This run uses the IHP SG13G2 PDK with a modified .lib file. The gates' delay, capacitance and power values were changed, so the results differ from those of the original IHP SG13G2. The other PDK files (.lef, .gds, wire RC) are unchanged.

## src/rtl/multicycle_ctrl_seq.sv

```systemverilog
// Multicycle MIPS control sequencer: walks each instruction through its opcode-selected
// phase path, holds MEM for MEM_LAT cycles, drains on disable and counts retired instructions.
module multicycle_ctrl_seq #(
  parameter int MEM_LAT = 1,
  parameter int CNT_W   = 16,
  parameter int OP_W    = 6
) (
  input  logic             clk,
  input  logic             rst,
  input  logic             top_en,
  input  logic [OP_W-1:0]  opcode,
  output logic             IF,
  output logic             ID,
  output logic             EX,
  output logic             MEM,
  output logic             WB,
  output logic             BR,
  output logic             JU,
  output logic             instr_done,
  output logic             illegal,
  output logic [CNT_W-1:0] retired,
  output logic             busy
);

  typedef enum logic [2:0] {
    S_IDLE = 3'd0, S_IF = 3'd1, S_ID = 3'd2, S_EX = 3'd3,
    S_MEM  = 3'd4, S_WB = 3'd5, S_BR = 3'd6, S_JU = 3'd7
  } state_t;

  typedef enum logic [2:0] {
    C_ALU = 3'd0, C_LW = 3'd1, C_SW = 3'd2, C_BR = 3'd3, C_JU = 3'd4, C_ILL = 3'd5
  } cls_t;

  localparam logic [3:0] MEM_LAST = 4'(MEM_LAT - 1);

  state_t     state;
  cls_t       cls;
  logic [3:0] mem_cnt;
  cls_t       dec_s;
  logic       mem_last_s;
  logic       final_s;

  function automatic cls_t decode_op(input logic [OP_W-1:0] op);
    cls_t c;
    case (op)
      OP_W'(6'b000000), OP_W'(6'b001000): c = C_ALU;
      OP_W'(6'b100011):                   c = C_LW;
      OP_W'(6'b101011):                   c = C_SW;
      OP_W'(6'b000100):                   c = C_BR;
      OP_W'(6'b000010):                   c = C_JU;
      default:                            c = C_ILL;
    endcase
    return c;
  endfunction

  assign dec_s      = decode_op(opcode);
  assign mem_last_s = (mem_cnt == MEM_LAST);

  // Final-phase detection: the cycle in which the current instruction retires.
  always_comb begin
    final_s = 1'b0;
    case (state)
      S_WB, S_BR, S_JU: final_s = 1'b1;
      S_MEM:            final_s = (cls == C_SW) && mem_last_s;
      S_ID:             final_s = (dec_s == C_ILL);
      default:          final_s = 1'b0;
    endcase
  end

  // Sequencer state, latched class, MEM hold counter and retire counter.
  always_ff @(posedge clk) begin
    if (rst) begin
      state   <= S_IDLE;
      cls     <= C_ALU;
      mem_cnt <= 4'd0;
      retired <= '0;
    end else if (final_s) begin
      retired <= retired + CNT_W'(1);
      state   <= top_en ? S_IF : S_IDLE;
    end else begin
      case (state)
        S_IDLE: state <= top_en ? S_IF : S_IDLE;
        S_IF:   state <= S_ID;
        S_ID: begin
          cls <= dec_s;
          case (dec_s)
            C_BR:    state <= S_BR;
            C_JU:    state <= S_JU;
            default: state <= S_EX;
          endcase
        end
        S_EX: begin
          if ((cls == C_LW) || (cls == C_SW)) begin
            state   <= S_MEM;
            mem_cnt <= 4'd0;
          end else begin
            state <= S_WB;
          end
        end
        S_MEM: begin
          if (mem_last_s) begin
            state <= S_WB;
          end else begin
            mem_cnt <= mem_cnt + 4'd1;
          end
        end
        default: state <= S_IDLE;
      endcase
    end
  end

  // Phase enables are a pure decode of the registered state.
  always_comb begin
    IF  = (state == S_IF);
    ID  = (state == S_ID);
    EX  = (state == S_EX);
    MEM = (state == S_MEM);
    WB  = (state == S_WB);
    BR  = (state == S_BR);
    JU  = (state == S_JU);
  end

  assign instr_done = final_s;
  assign illegal    = (state == S_ID) && (dec_s == C_ILL);
  assign busy       = (state != S_IDLE);

endmodule

```

## config.mk

```make
export PLATFORM = ihp-sg13g2
export DESIGN_NAME = multicycle_ctrl_seq
export DESIGN_NICKNAME = d
export VERILOG_FILES = /design/src/rtl/multicycle_ctrl_seq.sv
export SDC_FILE = /design/constraint.sdc
export NUM_CORES = 1
export LEC_CHECK = 0
export BUFFER_PORTS_ARGS = -buffer_cell sg13g2_buf_2
export CAP_MARGIN = 20
export CORE_UTILIZATION = 24
export CTS_BUF_LIST = sg13g2_buf_8
export DETAILED_ROUTE_END_ITERATION = 12
export LIB_FILES = /design/modified/sg13g2_stdcell_typ_1p20V_25C.lib
export PLACE_DENSITY = 0.42
export SYNTH_ARGS = -nofsm -noshare
export SYNTH_HDL_FRONTEND = slang
export SYNTH_SLANG_ARGS = --single-unit
export TNS_END_PERCENT = 100
```

## constraint.sdc

```tcl
create_clock -name clk -period 2.4 [get_ports clk]
set_input_delay 0.36 -clock clk [delete_from_list [all_inputs] [get_ports clk]]
set_output_delay 0.36 -clock clk [all_outputs]
set_load 0.02 [all_outputs]
```

## ihp-sg13g2_excerpts/config.mk

```make
# From ihp-sg13g2/config.mk (excerpt)
# The design's config.mk overrides what is set with ?=.
export DONT_USE_CELLS += \
sg13g2_lgcp_1 \
sg13g2_sighold \
sg13g2_slgcp_1 \
sg13g2_dfrbp_2
export IO_PLACER_V ?= Metal2
export IO_PLACER_H ?= Metal3
export CORE_MARGIN ?= 17.5
export PLACE_DENSITY ?= 0.65
export MIN_ROUTING_LAYER    ?= Metal2
export MAX_ROUTING_LAYER    ?= Metal5
```

## ihp-sg13g2_excerpts/tech.lef

```lef
# From ihp-sg13g2/lef/sg13g2_tech.lef (excerpt)
LAYER Metal1
  TYPE ROUTING ;
  DIRECTION HORIZONTAL ;
  PITCH 0.42 ;
  WIDTH 0.16 ;
END Metal1
LAYER Metal2
  TYPE ROUTING ;
  DIRECTION VERTICAL ;
  PITCH 0.48 ;
  WIDTH 0.20 ;
END Metal2
LAYER Metal3
  TYPE ROUTING ;
  DIRECTION HORIZONTAL ;
  PITCH 0.42 ;
  WIDTH 0.20 ;
END Metal3
LAYER Metal4
  TYPE ROUTING ;
  DIRECTION VERTICAL ;
  PITCH 0.48 ;
  WIDTH 0.20 ;
END Metal4
LAYER Metal5
  TYPE ROUTING ;
  DIRECTION HORIZONTAL ;
  PITCH 0.42 ;
  WIDTH 0.20 ;
END Metal5
# From ihp-sg13g2/lef/sg13g2_stdcell.lef (excerpt)
SITE CoreSite
  CLASS CORE ;
  SIZE 0.48 BY 3.78 ;
END CoreSite
```

## ihp-sg13g2_excerpts/setRC.tcl

```tcl
# From ihp-sg13g2/setRC.tcl (excerpt)
# Resistance in kohm and capacitance in pF, per um of wire. Final timing uses extracted values instead.
set_layer_rc -layer Metal2 -resistance 2.53519E-03 -capacitance 1.69121E-04
set_layer_rc -layer Metal3 -resistance 1.54329E-03 -capacitance 1.82832E-04
set_layer_rc -layer Metal4 -resistance 6.31424E-04 -capacitance 1.66454E-04
set_layer_rc -layer Metal5 -resistance 6.84051E-04 -capacitance 8.57431E-05
set_wire_rc -signal -resistance 2.07259E-03 -capacitance 1.73072E-04
set_wire_rc -clock -resistance 2.48603E-03 -capacitance 1.44812E-04
```

## ihp-sg13g2_excerpts/modified/cells.lib

```liberty
/* Modified .lib (not the original IHP SG13G2 values) */
/* An excerpt, not the whole library; the values are the modified ones that the flow read. Cells:
   for some kinds of gate, the type with the most instances after synthesis of the first run. It
   also covers part of the worst setup path after layout of the first run. Some of that path's arcs
   have their delay table, with only the index points near the path's slews and loads. The other
   tables are samples, cut to their first index points. Other cells, attributes and tables are
   omitted. */
/* /design/modified/sg13g2_stdcell_typ_1p20V_25C.lib (modified) */
library (sg13g2_stdcell_typ_1p20V_25C) {
  delay_model : table_lookup;
  capacitive_load_unit (1,pf);
  leakage_power_unit : "1pW";
  time_unit : "1ns";
  voltage_unit : "1V";
  nom_voltage : 1.2;
  power_lut_template (POWER_7x7ds1) {
    variable_1 : input_transition_time;
    variable_2 : total_output_net_capacitance;
  }
  lu_table_template (TIMING_DELAY_7x7ds1) {
    variable_1 : input_net_transition;
    variable_2 : total_output_net_capacitance;
  }
  power_lut_template (passive_POWER_7x1ds1) {
    variable_1 : input_transition_time;
  }
  cell (sg13g2_a21oi_1) {
    area : 9.072;
    cell_leakage_power : 82.4234;
    pin (Y) {
      direction : "output";
      function : "!((A1*A2)+B1)";
      max_capacitance : 0.3;
      timing () {
        related_pin : "A1";
        timing_sense : negative_unate;
        timing_type : combinational;
        cell_rise (TIMING_DELAY_7x7ds1) {
          index_1 ("0.0186, 0.0966");
          index_2 ("0.001, 0.0234, 0.039");
          values ( \
            "0.0478484, 0.182277, 0.274111", \
            "0.0741008, 0.215385, 0.307651" \
          );
        }
      }
      internal_power () {
        related_pin : "B1";
        rise_power (POWER_7x7ds1) {
          index_1 ("0.0186, 0.0966, 0.174");
          index_2 ("0.001, 0.0234");
          values ( \
            "0.00209454, 0.00251245", \
            "0.00203902, 0.00228001", \
            "0.00218285, 0.00220851" \
          );
        }
      }
    }
    pin (A1) {
      direction : "input";
      capacitance : 0.00340573;
      rise_capacitance : 0.00337409;
      fall_capacitance : 0.00343737;
    }
    pin (A2) {
      direction : "input";
      capacitance : 0.00344592;
      rise_capacitance : 0.00349828;
      fall_capacitance : 0.00339357;
    }
    pin (B1) {
      direction : "input";
      capacitance : 0.00325247;
      rise_capacitance : 0.00333214;
      fall_capacitance : 0.0031728;
    }
  }
  cell (sg13g2_and2_1) {
    area : 9.072;
    cell_leakage_power : 126.601;
    pin (X) {
      direction : "output";
      function : "(A*B)";
      max_capacitance : 0.3;
      timing () {
        related_pin : "A";
        timing_sense : positive_unate;
        timing_type : combinational;
        cell_fall (TIMING_DELAY_7x7ds1) {
          index_1 ("0.0966, 0.174, 0.3294");
          index_2 ("0.0234, 0.039");
          values ( \
            "0.222346, 0.275294", \
            "0.256348, 0.309609", \
            "0.306134, 0.359362" \
          );
        }
      }
    }
    pin (A) {
      direction : "input";
      capacitance : 0.00266969;
      rise_capacitance : 0.00267159;
      fall_capacitance : 0.00266778;
    }
    pin (B) {
      direction : "input";
      capacitance : 0.00266293;
      rise_capacitance : 0.00271897;
      fall_capacitance : 0.00260688;
    }
  }
  cell (sg13g2_buf_1) {
    area : 7.2576;
    cell_leakage_power : 133.484;
    pin (X) {
      direction : "output";
      function : "A";
      max_capacitance : 0.3;
    }
    pin (A) {
      direction : "input";
      capacitance : 0.00303294;
      rise_capacitance : 0.00307226;
      fall_capacitance : 0.00299363;
    }
  }
  cell (sg13g2_buf_2) {
    area : 9.072;
    pin (X) {
      direction : "output";
      function : "A";
      max_capacitance : 0.6;
      timing () {
        related_pin : "A";
        timing_sense : positive_unate;
        timing_type : combinational;
        cell_rise (TIMING_DELAY_7x7ds1) {
          index_1 ("0.0186, 0.0966");
          index_2 ("0.001, 0.0468, 0.078");
          values ( \
            "0.0487794, 0.109796, 0.147871", \
            "0.0813523, 0.143309, 0.181343" \
          );
        }
      }
    }
    pin (A) {
      direction : "input";
      capacitance : 0.00350981;
      rise_capacitance : 0.00356842;
      fall_capacitance : 0.0034512;
    }
  }
  cell (sg13g2_dfrbpq_1) {
    area : 48.9888;
    cell_leakage_power : 525.831;
    pin (Q) {
      direction : "output";
      function : "IQ";
      max_capacitance : 0.3;
      timing () {
        related_pin : "CLK";
        timing_sense : non_unate;
        timing_type : rising_edge;
        cell_fall (TIMING_DELAY_7x7ds1) {
          index_1 ("0.0186, 0.0966");
          index_2 ("0.0234, 0.039, 0.0648");
          values ( \
            "0.200753, 0.233982, 0.288825", \
            "0.236979, 0.270339, 0.325153" \
          );
        }
      }
    }
    pin (CLK) {
      direction : "input";
      capacitance : 0.00324053;
      rise_capacitance : 0.00347414;
      fall_capacitance : 0.00296797;
      internal_power () {
        rise_power (passive_POWER_7x1ds1) {
          index_1 ("0.0186, 0.0966, 0.174");
          values ( \
            "0.00640714, 0.00618309, 0.0061984" \
          );
        }
      }
    }
    pin (D) {
      direction : "input";
      capacitance : 0.00166096;
      rise_capacitance : 0.00164915;
      fall_capacitance : 0.00167277;
    }
    pin (RESET_B) {
      direction : "input";
      capacitance : 0.00595139;
      rise_capacitance : 0.00596301;
      fall_capacitance : 0.0059417;
    }
    ff (IQ,IQN) {
      clear : "RESET_B'";
      clocked_on : "CLK";
      next_state : "D";
    }
  }
  cell (sg13g2_inv_1) {
    area : 5.4432;
    cell_leakage_power : 48.5125;
    pin (Y) {
      direction : "output";
      function : "!(A)";
      max_capacitance : 0.3;
      timing () {
        related_pin : "A";
        timing_sense : negative_unate;
        timing_type : combinational;
        cell_rise (TIMING_DELAY_7x7ds1) {
          index_1 ("0.0186, 0.0966");
          index_2 ("0.001, 0.0234, 0.039");
          values ( \
            "0.0189195, 0.0781051, 0.117886", \
            "0.0366467, 0.117189, 0.158555" \
          );
        }
      }
    }
    pin (A) {
      direction : "input";
      capacitance : 0.00344094;
      rise_capacitance : 0.00350304;
      fall_capacitance : 0.00337885;
    }
  }
  cell (sg13g2_mux2_1) {
    area : 18.144;
    cell_leakage_power : 174.901;
    pin (X) {
      direction : "output";
      function : "(!S*A0)+(S*A1)";
      max_capacitance : 0.3;
      timing () {
        related_pin : "A0";
        timing_sense : positive_unate;
        timing_type : combinational;
        cell_rise (TIMING_DELAY_7x7ds1) {
          index_1 ("0.0186, 0.0966");
          index_2 ("0.001, 0.0234");
          values ( \
            "0.099536, 0.188509", \
            "0.144279, 0.233672" \
          );
        }
      }
      internal_power () {
        related_pin : "S";
        rise_power (POWER_7x7ds1) {
          index_1 ("0.0186, 0.0966");
          index_2 ("0.001, 0.0234, 0.039");
          values ( \
            "0.0061722, 0.00643101, 0.00644971", \
            "0.00611009, 0.00635578, 0.00639549" \
          );
        }
      }
    }
    pin (A0) {
      direction : "input";
      capacitance : 0.00247469;
      rise_capacitance : 0.00251248;
      fall_capacitance : 0.00243689;
    }
    pin (A1) {
      direction : "input";
      capacitance : 0.0025673;
      rise_capacitance : 0.00260494;
      fall_capacitance : 0.00252966;
    }
    pin (S) {
      direction : "input";
      capacitance : 0.00449478;
      rise_capacitance : 0.00453597;
      fall_capacitance : 0.00445359;
    }
  }
  cell (sg13g2_nand3_1) {
    area : 9.072;
    cell_leakage_power : 88.9285;
    pin (Y) {
      direction : "output";
      function : "!(A*B*C)";
      max_capacitance : 0.3;
    }
    pin (A) {
      direction : "input";
      capacitance : 0.00273578;
      rise_capacitance : 0.00276995;
      fall_capacitance : 0.00270161;
    }
    pin (B) {
      direction : "input";
      capacitance : 0.00285902;
      rise_capacitance : 0.00295916;
      fall_capacitance : 0.00275887;
    }
    pin (C) {
      direction : "input";
      capacitance : 0.00283021;
      rise_capacitance : 0.00294524;
      fall_capacitance : 0.00271519;
    }
  }
  cell (sg13g2_nand4_1) {
    area : 10.8864;
    pin (Y) {
      direction : "output";
      function : "!(A*B*C*D)";
      max_capacitance : 0.3;
      timing () {
        related_pin : "C";
        timing_sense : negative_unate;
        timing_type : combinational;
        cell_fall (TIMING_DELAY_7x7ds1) {
          index_1 ("0.174, 0.3294");
          index_2 ("0.001, 0.0234");
          values ( \
            "0.142405, 0.363277", \
            "0.173115, 0.41759" \
          );
        }
      }
    }
    pin (A) {
      direction : "input";
      capacitance : 0.00272748;
      rise_capacitance : 0.00275735;
      fall_capacitance : 0.0026976;
    }
    pin (B) {
      direction : "input";
      capacitance : 0.00285982;
      rise_capacitance : 0.00295163;
      fall_capacitance : 0.00276801;
    }
    pin (C) {
      direction : "input";
      capacitance : 0.00287762;
      rise_capacitance : 0.0029815;
      fall_capacitance : 0.00277373;
    }
    pin (D) {
      direction : "input";
      capacitance : 0.00284937;
      rise_capacitance : 0.00296521;
      fall_capacitance : 0.00273355;
    }
  }
  cell (sg13g2_nor2_1) {
    area : 7.2576;
    cell_leakage_power : 57.2172;
    pin (Y) {
      direction : "output";
      function : "!(A+B)";
      max_capacitance : 0.3;
    }
    pin (A) {
      direction : "input";
      capacitance : 0.00331434;
      rise_capacitance : 0.00328328;
      fall_capacitance : 0.00334541;
    }
    pin (B) {
      direction : "input";
      capacitance : 0.00318178;
      rise_capacitance : 0.00326212;
      fall_capacitance : 0.00310142;
    }
  }
  cell (sg13g2_nor4_1) {
    area : 10.8864;
    pin (Y) {
      direction : "output";
      function : "!(A+B+C+D)";
      max_capacitance : 0.3;
      timing () {
        related_pin : "B";
        timing_sense : negative_unate;
        timing_type : combinational;
        cell_rise (TIMING_DELAY_7x7ds1) {
          index_1 ("0.0186, 0.0966");
          index_2 ("0.001, 0.0234, 0.039");
          values ( \
            "0.105424, 0.358925, 0.533005", \
            "0.129233, 0.383902, 0.558551" \
          );
        }
      }
    }
    pin (A) {
      direction : "input";
      capacitance : 0.00325556;
      rise_capacitance : 0.00321812;
      fall_capacitance : 0.00329299;
    }
    pin (B) {
      direction : "input";
      capacitance : 0.00327327;
      rise_capacitance : 0.00326332;
      fall_capacitance : 0.00328321;
    }
    pin (C) {
      direction : "input";
      capacitance : 0.00323984;
      rise_capacitance : 0.00325493;
      fall_capacitance : 0.00322474;
    }
    pin (D) {
      direction : "input";
      capacitance : 0.00308752;
      rise_capacitance : 0.00318766;
      fall_capacitance : 0.0029874;
    }
  }
  cell (sg13g2_o21ai_1) {
    area : 9.072;
    cell_leakage_power : 88.648;
    pin (Y) {
      direction : "output";
      function : "!((A1+A2)*B1)";
      max_capacitance : 0.3;
      timing () {
        related_pin : "A1";
        timing_sense : negative_unate;
        timing_type : combinational;
        cell_rise (TIMING_DELAY_7x7ds1) {
          index_1 ("0.0186, 0.0966");
          index_2 ("0.001, 0.0234, 0.039");
          values ( \
            "0.0681783, 0.2281, 0.337604", \
            "0.0972553, 0.261153, 0.370945" \
          );
        }
      }
    }
    pin (A1) {
      direction : "input";
      capacitance : 0.00421444;
      rise_capacitance : 0.00433023;
      fall_capacitance : 0.00409865;
    }
    pin (A2) {
      direction : "input";
      capacitance : 0.00417575;
      rise_capacitance : 0.00440942;
      fall_capacitance : 0.00394207;
    }
    pin (B1) {
      direction : "input";
      capacitance : 0.00401204;
      rise_capacitance : 0.00412453;
      fall_capacitance : 0.00389955;
    }
  }
  cell (sg13g2_or3_1) {
    area : 12.7008;
    cell_leakage_power : 135.335;
    pin (X) {
      direction : "output";
      function : "(A+B+C)";
      max_capacitance : 0.3;
      timing () {
        related_pin : "A";
        timing_sense : positive_unate;
        timing_type : combinational;
        cell_rise (TIMING_DELAY_7x7ds1) {
          index_1 ("0.0186, 0.0966");
          index_2 ("0.001, 0.0234, 0.039");
          values ( \
            "0.0690753, 0.141451, 0.18822", \
            "0.112823, 0.18562, 0.232347" \
          );
        }
      }
    }
    pin (A) {
      direction : "input";
      capacitance : 0.00290554;
      rise_capacitance : 0.00291739;
      fall_capacitance : 0.0028937;
    }
    pin (B) {
      direction : "input";
      capacitance : 0.00283095;
      rise_capacitance : 0.00287211;
      fall_capacitance : 0.00278979;
    }
    pin (C) {
      direction : "input";
      capacitance : 0.00269145;
      rise_capacitance : 0.00279932;
      fall_capacitance : 0.00258359;
    }
  }
  cell (sg13g2_tiehi) {
    area : 7.2576;
    cell_leakage_power : 38.3236;
    pin (L_HI) {
      direction : "output";
      function : "1";
    }
  }
  cell (sg13g2_xnor2_1) {
    area : 14.5152;
    cell_leakage_power : 151.918;
    pin (Y) {
      direction : "output";
      function : "!(A^B)";
      max_capacitance : 0.3;
      timing () {
        related_pin : "A";
        timing_sense : non_unate;
        timing_type : combinational;
        cell_rise (TIMING_DELAY_7x7ds1) {
          index_1 ("0.0186, 0.0966, 0.174");
          index_2 ("0.001, 0.0234, 0.039");
          values ( \
            "0.0609236, 0.208785, 0.309509", \
            "0.0917703, 0.244813, 0.345944", \
            "0.110933, 0.275931, 0.377936" \
          );
        }
      }
    }
    pin (A) {
      direction : "input";
      capacitance : 0.00640884;
      rise_capacitance : 0.00644668;
      fall_capacitance : 0.006371;
    }
    pin (B) {
      direction : "input";
      capacitance : 0.00580067;
      rise_capacitance : 0.00582496;
      fall_capacitance : 0.00577639;
    }
  }
}
```

# results with the modified .lib
* The excerpt's cells in the synthesized netlist of the first run
** Instances and area
- nor2_1 :: number 28, total area 203.2 µm²
- dfrbpq_1 :: number 26, total area 1273.7 µm²
- a21oi_1 :: number 24, total area 217.7 µm²
- mux2_1 :: number 18, total area 326.6 µm²
- nand3_1 :: number 11, total area 99.8 µm²
- o21ai_1 :: number 8, total area 72.6 µm²
- and2_1 :: number 7, total area 63.5 µm²
- buf_1 :: number 5, total area 36.3 µm²
- inv_1 :: number 5, total area 27.2 µm²
- nand4_1 :: number 4, total area 43.5 µm²
- nor4_1 :: number 3, total area 32.7 µm²
- buf_2 :: number 3, total area 27.2 µm²
- xnor2_1 :: number 2, total area 29.0 µm²
- or3_1 :: number 1, total area 12.7 µm²
- tiehi :: number 1, total area 7.3 µm²
- types not in the excerpt (13) :: number 59, total area 573.3 µm²
- all cells :: number 205, total area 3046.3 µm²

* Cell delays on the worst setup path of the routed design of the first run
With extracted wires. A load is pins plus wire; the timer also models wire resistance, so a delay can differ from the table's value at that load.
** Start of the path
- Kind :: register to output
- Clock arrival at the launching flip-flop :: 0.1329 ns
** Arcs
- dfrbpq_1 :: arc CLK->Q, transitions rise->fall, input wire delay 0.0000 ns, slew at the input 0.0291 ns, load capacitance 0.0258 pF, cell delay 0.2106 ns
- nor4_1 :: arc B->Y, transitions fall->rise, input wire delay 0.0003 ns, slew at the input 0.0816 ns, load capacitance 0.0142 pF, cell delay 0.2748 ns
- nand4_1 :: arc C->Y, transitions rise->fall, input wire delay 0.0002 ns, slew at the input 0.2726 ns, load capacitance 0.0029 pF, cell delay 0.1816 ns
- and2_1 :: arc A->X, transitions fall->fall, input wire delay 0.0000 ns, slew at the input 0.1085 ns, load capacitance 0.0358 pF, cell delay 0.2692 ns
- nand2_1 :: arc B->Y, transitions fall->rise, input wire delay 0.0006 ns, slew at the input 0.1761 ns, load capacitance 0.0108 pF, cell delay 0.1290 ns
- buf_2 :: arc A->X, transitions rise->rise, input wire delay 0.0001 ns, slew at the input 0.0960 ns, load capacitance 0.0230 pF, cell delay 0.1106 ns
** End of the path
- Arrival time :: 1.3103 ns
- Required time :: 2.0400 ns
- Setup slack :: 0.7297 ns

# results with the modified .lib
==> results of run 1 <==
-- cell usage in the layout, fill, tap and decap left out, drive strengths merged --
| master | n |
|---|---|
| a21o | 3 |
| a21oi | 24 |
| a221oi | 1 |
| a22oi | 2 |
| and2 | 7 |
| and3 | 2 |
| and4 | 2 |
| buf | 52 |
| dfrbpq | 26 |
| inv | 7 |
| mux2 | 18 |
| nand2 | 11 |
| nand2b | 5 |
| nand3 | 11 |
| nand3b | 2 |
| nand4 | 4 |
| nor2 | 28 |
| nor2b | 22 |
| nor3 | 6 |
| nor4 | 3 |
| o21ai | 8 |
| or2 | 1 |
| or3 | 1 |
| tiehi | 26 |
| xnor2 | 2 |
-- cell type report --
type                       count  area, um^2
multi-input combinational    163        1650
tie                           26         189
fill                         862        8650
clock inverter                 2        10.9
inverter                       5        27.2
timing repair buffer          47         403
sequential                    26        1270
clock buffer                   5         118
-- worst paths after layout --
check	from	end	slack [ps]	depth (start not counted)
setup reg to reg	retired[0]$_SDFFE_PP0P_	retired[14]$_SDFFE_PP0P_	770	5
hold reg to reg	mem_cnt[3]$_SDFFE_PP0P_	mem_cnt[3]$_SDFFE_PP0P_	330	2
hold / removal	mem_cnt[3]$_SDFFE_PP0P_	mem_cnt[3]$_SDFFE_PP0P_	330	2
setup / recovery	mem_cnt[0]$_SDFFE_PP0P_	instr_done	730	5
-- metrics by stage --
stage          hold slack [ps]  setup WS, ps  utilization (%)  std cells
6_report                   325           730             29.8        274
3_3_place_gp               318           709             28.7        267
4_1_cts                    329           681             29.8        274
2_1_floorplan              292           868                -        230
5_1_grt                    359           586             29.8        274
3_5_place_dp               320           707             28.7        267
-- cells by family after synthesis --
family                 after synthesis
AO/OA/AOI/OAI                       38
other                                1
multiplexers                        18
flip-flops                          26
AND/OR/NAND/NOR                    105
buffers and inverters               15
XOR/XNOR                             2
-- registers in the layout, indices dropped and copies added (netlist names) --
signal,flops
retired,16
mem_cnt,4
cls,3
state,3
-- layer usage --
layer / vias to the layer above / part of all wire [%] / routed length (um)
Metal5: - / 0.068 / 4
Metal3: 10 / 41 / 2400
Metal1: 840 / - / -
Metal2: 625 / 59 / 3450
Metal4: 2 / 0.34 / 20
-- critical path, delay by kind of cell, from the launching register on --
kind,cells,cell delay (ps)
DFF,1,210
and+or+nand+nor,4,850
buffers and inverters,1,110
-- power groups by stage --
stage,Clock [uW],Combinational [uW],Sequential [uW]
floorplan,0,38.9,350
global placement,0,61.5,351
detailed placement,0,61.1,351
CTS,249,61.4,348
global route,266,69.2,348
finish,237,60.6,348
==> impl_results.md, run 1 <==
- Outcome: finished, final reports clean
- Initial antenna violation count: 0
- CP max stage cell: nor4_1
- Core Rows: 29
- Sequential share of the synthesized area: 41.8%
- XOR/XNOR Fraction of Synth Area: 0.953%
- Hold Path Class: flop to flop
- Die area: 21800 um^2
- Cell Pwr Density: 176 nW/um^2
- DRC: 0
- Die Y: 148 um
- Total GRT Usage: 3.83%
- CP max FO: 8
- Setup TNS: 0 ps
- Via count: 1477
- First-pass GRT wire length: 9490 um
- Clk buf depth: 2
- Largest family of logic cells by synthesized area: simple AND/OR/NAND/NOR gates
- Post-Synthesis Cells: 205
- Total global routing overflow: 0
- Worst-margin pin slew: 273 ps
- Switching part of the total power: 27.3%
- Relative slew margins: 89.1%
- Area fraction in compound gates after synthesis: 12.0%
- Worst EP required: 2040 ps
- # H-tree levels: 2
- Gpl congestion: 0.458
- Slew Limit Fails: 0
- Metal3 usage: 5.95%
- CP peak stage delay: 270 ps
- Finished Cell Area: 3670 um^2
- Post-route ant nets: 0
- Chip Width: 148 um
- Starting Density: 24.7%
- Boundary Pins: 35
- CTS buffer count: 5
- Ant diodes: 0
- Final count of hold timing violations: 0
- Reg clk slew, reported paths: 30 ps
- Worst Setup End Kind: primary output
- VDD IR max: 3.00 mV
- Skew final: 2.05 ps
- Tap cells: 0
- Max-fanout violation count: 0
- Vias in the first global route: 1529
- Post-CTS Setup Inserts: 0
- Mapped Area: 3050 um^2
- DR WL/cell: 21.4 um
- Post-synth top area share: 41.8%
- Drt pass-1 iters: 4
- Most common cell in the netlist: nor2_1
- Crit path kind: flop to primary output
- Period utilization: 69.6%
- Placed standard-cell area: 3540 um^2
- Clock sink total: 26
- RSZ-0062 raised after global routing: false
- CTS tree: built
- Fraction of layout cells with a size suffix above 1: 14.6%
- Area Overhead vs Synth: 20.4%
- Static Leak: 0.375 uW
- #FFs+latches synth: 26
- Psw: 176 uW
- Distinct cells, synth: 28
- Fmax: 599 MHz
- Minimum clock period: 1670 ps
- Combinational share of power: 9.4%
- NumNets Final: 283
- DR vias/cell: 5.39
- Final Total Pwr: 645 uW
- Most used routing layer: Metal2
- Post-DP HPWL: 4650 um
- Metal2 usage: 9.83%
- WP data arrival: 1310 ps
- Int Pwr: 469 uW
- Clk Latency, worst-skew pair: 130 ps
- WL final: 5870 um
- Metal4 usage: 0%
- Mux contribution to synthesized area: 10.7%
- Area contributors post-synth: dfrbpq_1, mux2_1, a21oi_1
- Synth top cells by count: nor2_1, dfrbpq_1, a21oi_1, nor2b_1, mux2_1
- Register share of total power: 53.9%
- Pin count of the biggest net entering global routing: 9
- Starting DRC count in detailed routing: 62
- Critical path launch point type: flop
- Cts repair resizes: 0
- CP Cell Sequence: nor4_1 > nand4_1 > and2_1 > nand2_1 > buf_2
- IO buf count: 34
- Core Footprint: 12300 um^2
- CTS root buffer: buf_8
- Cts hold-fix bufs: 0
- Maxcap violations: 0
- Clock share of power: 36.7%
- Area leader, netlist: dfrbpq_1
- Count of final setup violators: 0
- Simple-Gate Fraction of Synth Area: 30.4%
- Synth warnings: 1
- Ys flop type: dfrbpq_1
- Syn Area/Cell: 14.9 um^2
No activity file was read; power rests on OpenSTA's default activity.
==> run 2: changes to the inputs <==
--- a/config.mk
+++ b/config.mk
@@ -11,7 +11,7 @@
 export CTS_BUF_LIST = sg13g2_buf_8
 export DETAILED_ROUTE_END_ITERATION = 12
 export LIB_FILES = /design/modified/sg13g2_stdcell_typ_1p20V_25C.lib
-export PLACE_DENSITY = 0.42
+export PLACE_DENSITY = 0.43
 export SYNTH_ARGS = -nofsm -noshare
 export SYNTH_HDL_FRONTEND = slang
 export SYNTH_SLANG_ARGS = --single-unit
==> constraint.sdc (replaced) <==
create_clock -name clk -period 1.45 [get_ports clk]
set_input_delay 0.2175 -clock clk [delete_from_list [all_inputs] [get_ports clk]]
set_output_delay 0.2175 -clock clk [all_outputs]
set_load 0.02 [all_outputs]
# results with the modified .lib
==> run 2 against run 1 <==
Effect of this change: core utilization rose by 1.6 points; clock skew barely moved; critical endpoint is now retired[14]$_SDFFE_PP0P_; power rose by 66%; register-to-register slack got worse by 690 ps; wire length rose by 3.2%; via count rose by 3.2%; sequential share of layout area fell by 1.5 points; cell count rose by 6.9%; count of clock-buffer cells in the layout did not move; combinational power rose by 75%; critical path depth rose by 1.
==> impl_results.md, run 2 (synthesized netlist as in run 1, its figures left out) <==
- WP data arrival: 1380 ps (+70 ps)
- Post-route ant nets: 0 (unchanged)
- Maxcap violations: 0 (unchanged)
- Period utilization: 94.4%
- Core Footprint: 12300 um^2 (unchanged)
- Commonest non-fill, non-tap cell in the layout: buf_2
- Cts hold-fix bufs: 0 (unchanged)
- Die Y: 148 um (unchanged)
- Fraction of layout cells with a size suffix above 1: 18.4% (+3.8 points)
- CTS root buffer: buf_8
- Combinational share of power: 9.9% (+0.5 points)
- Starting Density: 24.7% (unchanged)
- Biggest register: retired
- CTS buffer count: 5 (unchanged)
- # H-tree levels: 2 (unchanged)
- Vias in the first global route: 1560 (+2.0%)
- Worst Setup End Kind: flop
- Outcome: finished, final reports clean
- Reg2reg start: retired[5]$_SDFFE_PP0P_
- Fmax: 731 MHz
- Final std cells w/o fill: 293 (+6.9%)
- Metal2 usage: 9.94% (+0.11 points)
- Starting DRC count in detailed routing: 64 (+3.2%)
- Pin count of the biggest net entering global routing: 9 (unchanged)
- First-pass GRT wire length: 9480 um (about the same)
- DP Worst Slack: 22.9 ps (-684 ps)
- Hold Crit Start: mem_cnt[3]$_SDFFE_PP0P_
- CP max stage cell: and4_2
- CP Cell Sequence: and4_2 > and4_1 > buf_4 > nand4_1 > a21oi_1 > mux2_1
- Total global routing overflow: 0 (unchanged)
- Crit path kind: flop to flop
- Worst EP required: 1470 ps (-570 ps)
- Max-fanout violation count: 0 (unchanged)
- Hold WS: 322 ps (-3.04 ps)
- Cell Pwr Density: 278 nW/um^2 (+58%)
- NumNets Final: 301 (+6.4%)
- Gpl congestion: 0.451 (-1.4%)
- Worst Setup SP: retired[5]$_SDFFE_PP0P_
- Min setup slack post-route: 81.4 ps (-648 ps)
- Clock share of power: 36.4% (-0.3 points)
- Clk buf depth: 2 (unchanged)
- Critical path launch point type: flop
- Commonest non-fill, non-tap cells in the layout: buf_2, nor2_1, tiehi, buf_1, a21oi_1
- Skew final: 1.76 ps (-0.286 ps)
- Clock sink total: 26 (unchanged)
- Count of final setup violators: 0 (unchanged)
- CP delay by family, top: simple AND/OR/NAND/NOR gates
- Register share of total power: 53.7% (-0.2 points)
- DR vias/cell: 5.20 (-3.5%)
- IO buf count: 34 (unchanged)
- Switching part of the total power: 27.1% (-0.11 points)
- Initial antenna violation count: 0 (unchanged)
- Clk Latency, worst-skew pair: 130 ps (about the same)
- Die area: 21800 um^2 (unchanged)
- WL final: 6060 um (+3.2%)
- Max reg flops: 16 (unchanged)
- Static Leak: 0.369 uW (-1.6%)
- Hold Path Class: flop to flop
- Relative slew margins: 89.1% (about the same)
- Inst Count DP: 283 (+6.0%)
- Core Rows: 29 (unchanged)
- DR WL/cell: 20.7 um (-3.5%)
- WP buf/inv: 1 (unchanged)
- Worst-margin pin slew: 274 ps (+1.67 ps)
- Int Pwr: 781 uW (+67%)
- DRC: 0 (unchanged)
- Post-DP HPWL: 4810 um (+3.4%)
- Final count of hold timing violations: 0 (unchanged)
- Tap cells: 0 (unchanged)
- Largest registers: retired x16, mem_cnt x4
- Most used routing layer: Metal2
- Ant diodes: 0 (unchanged)
- Boundary Pins: 35 (unchanged)
- Metal3 usage: 5.81% (-0.15 points)
- Metal4 usage: 0% (unchanged)
- Reg clk slew, reported paths: 30 ps (about the same)
- Slew Limit Fails: 0 (unchanged)
- Drt pass-1 iters: 4 (unchanged)
- Area Overhead vs Synth: 26.7%
- CTS tree: built
- Chip Width: 148 um (unchanged)
- VDD IR max: 2.40 mV (-20%)
- Psw: 291 uW (+66%)
- Minimum clock period: 1370 ps
- Via count: 1524 (+3.2%)
- RSZ-0062 raised after global routing: true
- CP peak stage delay: 290 ps (+20 ps)
- Total GRT Usage: 3.82% (-0.018 points)
- CP max FO: 7 (-1)
## run 2: cell type report
cell class	count	area, um^2
repair buffers	65	564
flip-flops and latches	26	1280
clock buffers	5	118
inverters	5	27.2
fillers	863	8450
clock inverters	3	16.3
multi-input cells	163	1660
tie cells	26	189
## run 2: worst paths after layout
check	to	slack (ps)	cells after the start
worst max-delay path	retired[14]$_SDFFE_PP0P_	80	6
worst min-delay path	mem_cnt[3]$_SDFFE_PP0P_	320	2
worst max register to register	retired[14]$_SDFFE_PP0P_	80	6
worst min register to register	mem_cnt[3]$_SDFFE_PP0P_	320	2
## run 2: what timing repair did
item	CTS	global route
setup buffers	0	2
resized for setup	0	6
endpoints found under the setup margin	0	16
## run 2: power groups by stage
stage / combinational (uW) / clock [uW] / sequential, uW
6_report: 106 / 391 / 575
5_1_grt: 121 / 438 / 575
4_1_cts: 107 / 411 / 575
3_5_place_dp: 107 / 0 / 580
3_3_place_gp: 107 / 0 / 580
2_1_floorplan: 64.4 / 0 / 580
## run 2: routing by layer
layer	vias to the layer above	wire length, um
Metal4	0	6
Metal2	642	3610
Metal1	878	-
Metal3	4	2440
Metal5	-	0
## run 2: stage by stage
stage | setup TNS [ps] | area, um^2 | power (uW) | utilization, %
2_1_floorplan | 0 | 3240 | 645 | -
3_3_place_gp | 0 | 3690 | 686 | 30.0
6_report | 0 | 3860 | 1070 | 31.4
3_5_place_dp | 0 | 3690 | 687 | 30.0
5_1_grt | -18.6 | 3860 | 1130 | 31.4
4_1_cts | 0 | 3820 | 1090 | 31.1
## run 2: worst reg2reg max path, delay by kind of cell (launching register included)
family                 cells  stage delay, ps
multiplexers               1             220
AO/OA/AOI/OAI              1             100
AND/OR/NAND/NOR            3             660
buffers and inverters      1             110
flip-flops                 1             170
==> run 3: changes to the inputs <==
--- a/config.mk
+++ b/config.mk
@@ -12,6 +12,7 @@
 export DETAILED_ROUTE_END_ITERATION = 12
 export LIB_FILES = /design/modified/sg13g2_stdcell_typ_1p20V_25C.lib
 export PLACE_DENSITY = 0.43
+export SETUP_SLACK_MARGIN = 0.4
 export SYNTH_ARGS = -nofsm -noshare
 export SYNTH_HDL_FRONTEND = slang
 export SYNTH_SLANG_ARGS = --single-unit
# results with the modified .lib
==> run 3 against run 2 <==
Effect of this change: fmax is 1.1% lower; clock skew is 1.7 ps higher; design area is 16% higher; sequential power hardly changed; worst setup slack worse by 15 ps; register-to-register slack worse by 20 ps; wire length is 11% higher; critical path type unchanged; largest cell class unchanged.
==> impl_results.md, run 3 (synthesized netlist as in run 1, its figures left out) <==
- Boundary Pins: 35 (unchanged)
- Commonest non-fill, non-tap cell in the layout: buf_1
- Die area: 21800 um^2 (unchanged)
- Vias in the first global route: 1684 (+7.9%)
- Chip Width: 148 um (unchanged)
- Worst Setup SP: retired[5]$_SDFFE_PP0P_
- Starting Density: 24.7% (unchanged)
- Placed standard-cell area: 3770 um^2 (+2.2%)
- Max reg flops: 16 (unchanged)
- Cts hold-fix bufs: 0 (unchanged)
- CTS buffer count: 5 (unchanged)
- First-pass GRT wire length: 10500 um (+11%)
- Clk Latency, worst-skew pair: 130 ps (about the same)
- DR vias/cell: 5.05 (-2.8%)
- Pin count of the biggest net entering global routing: 9 (unchanged)
- Reg2reg start: retired[5]$_SDFFE_PP0P_
- Register share of total power: 51.7% (-2.0 points)
- Biggest register: retired
- # H-tree levels: 2 (unchanged)
- Max-fanout violation count: 0 (unchanged)
- Worst EP required: 1470 ps (about the same)
- Fraction of layout cells with a size suffix above 1: 32.9% (+14 points)
- RSZ-0062 raised after global routing: true
- Slew Limit Fails: 0 (unchanged)
- Total GRT Usage: 4.22% (+0.40 points)
- CP max stage cell: and4_2
- Crit path kind: flop to flop
- Die Y: 148 um (unchanged)
- Final Core Density: 36.4% (+5.0 points)
- Psw: 317 uW (+9.0%)
- Fmax: 723 MHz (-1.1%)
- CP max FO: 3 (-4)
- Clock sink total: 26 (unchanged)
- Largest registers: retired x16, mem_cnt x4
- Count of final setup violators: 0 (unchanged)
- Outcome: finished, final reports clean
- Hold Path Class: flop to flop
- Initial antenna violation count: 0 (unchanged)
- Relative slew margins: 90.3% (+1.3 points)
- Tap cells: 0 (unchanged)
- Via count: 1658 (+8.8%)
- Gpl congestion: 0.494 (+9.5%)
- Reg clk slew, reported paths: 30 ps (about the same)
- CTS root buffer: buf_8
- Static Leak: 0.357 uW (-3.3%)
- Worst-margin pin slew: 242 ps (-31.8 ps)
- Minimum clock period: 1380 ps (+15.2 ps)
- Core Footprint: 12300 um^2 (unchanged)
- Commonest non-fill, non-tap cells in the layout: buf_1, buf_2, tiehi, nor2_1, nor2b_1
- Combinational share of power: 12.5% (+2.6 points)
- Int Pwr: 800 uW (+2.5%)
- Final count of hold timing violations: 0 (unchanged)
- Drt pass-1 iters: 4 (unchanged)
- Area Overhead vs Synth: 46.9%
- Skew final: 3.43 ps (+1.66 ps)
- NumNets Final: 336 (+12%)
- Starting DRC count in detailed routing: 97 (+52%)
- Most used cell along the critical path: and4_2
- Cell Pwr Density: 250 nW/um^2 (-10%)
- Clock share of power: 35.8% (-0.6 points)
- Ant diodes: 0 (unchanged)
- WP data arrival: 1400 ps (+20 ps)
- Total global routing overflow: 0 (unchanged)
- Switching part of the total power: 28.4% (+1.2 points)
- WL final: 6710 um (+11%)
- Maxcap violations: 0 (unchanged)
- Min setup slack post-route: 66.2 ps (-15.2 ps)
- Worst Setup End Kind: flop
- DP Worst Slack: 26.1 ps (+3.24 ps)
- Hold Crit Start: mem_cnt[3]$_SDFFE_PP0P_
- Critical path launch point type: flop
- Core Rows: 29 (unchanged)
- CP Cell Sequence: and4_2 > and4_2 > buf_2 > nand4_1 > a21oi_1 > mux2_1
- Post-route ant nets: 0 (unchanged)
- VDD IR max: 1.80 mV (-25%)
- Finished Cell Area: 4480 um^2 (+16%)
- Period utilization: 95.4% (+1.0 points)
- DR WL/cell: 20.5 um (-1.1%)
- DRC: 0 (unchanged)
- Post-DP HPWL: 4900 um (+1.9%)
- CP peak stage delay: 300 ps (about the same)
- IO buf count: 34 (unchanged)
- Clk buf depth: 2 (unchanged)
- CTS tree: built
-- run 3: area by class of cell --
cell class / count / area, um^2
multi-input combinational: 163 / 1830
timing repair buffer: 100 / 994
fill: 824 / 7840
tie: 26 / 189
sequential: 26 / 1290
clock inverter: 3 / 16.3
clock buffer: 5 / 118
inverter: 5 / 38.1
-- run 3: critical path, delay by kind of cell (launching register included) --
family	cells	cell delay (ps)
flip-flops	1	180
buffers and inverters	1	100
AND/OR/NAND/NOR	3	680
AO/OA/AOI/OAI	1	100
multiplexers	1	220
-- run 3: stage by stage --
step	power [uW]	hold WS (ps)	cells	TNS, ps
5_1_grt	1190	336	328	-38.5
4_1_cts	1120	339	308	0
3_5_place_dp	693	327	283	0
6_report	1120	327	328	0
3_3_place_gp	693	327	283	0
2_1_floorplan	651	291	230	0
-- run 3: worst paths after layout --
path | to | slack (ps) | cells past startpoint
worst max-delay path | retired[14]$_SDFFE_PP0P_ | 70 | 6
worst min-delay path | mem_cnt[3]$_SDFFE_PP0P_ | 330 | 2
worst max register to register | retired[14]$_SDFFE_PP0P_ | 70 | 6
worst min register to register | mem_cnt[3]$_SDFFE_PP0P_ | 330 | 2
-- run 3: routing by layer --
metal,up-vias,wire length [um],track usage (%)
Metal5,-,0,0
Metal3,10,3070,7.28
Metal1,948,-,-
Metal4,0,52,0
Metal2,700,3590,9.85
-- run 3: timing repair --
item,in CTS,in global routing
endpoints found under the hold margin,0,0
setup endpoints to repair,28,30
gates cloned,0,0
setup buffers,17,20
gates resized for setup,19,34
pin swaps,13,23
-- run 3: power groups by stage --
stage                     combinational [uW]  sequential, uW  clock [uW]
after CTS                                115             578         424
after global routing                     156             579         451
after global placement                   111             582           0
after detailed placement                 110             582           0
final                                    140             578         400
after floorplan                         70.7             581           0
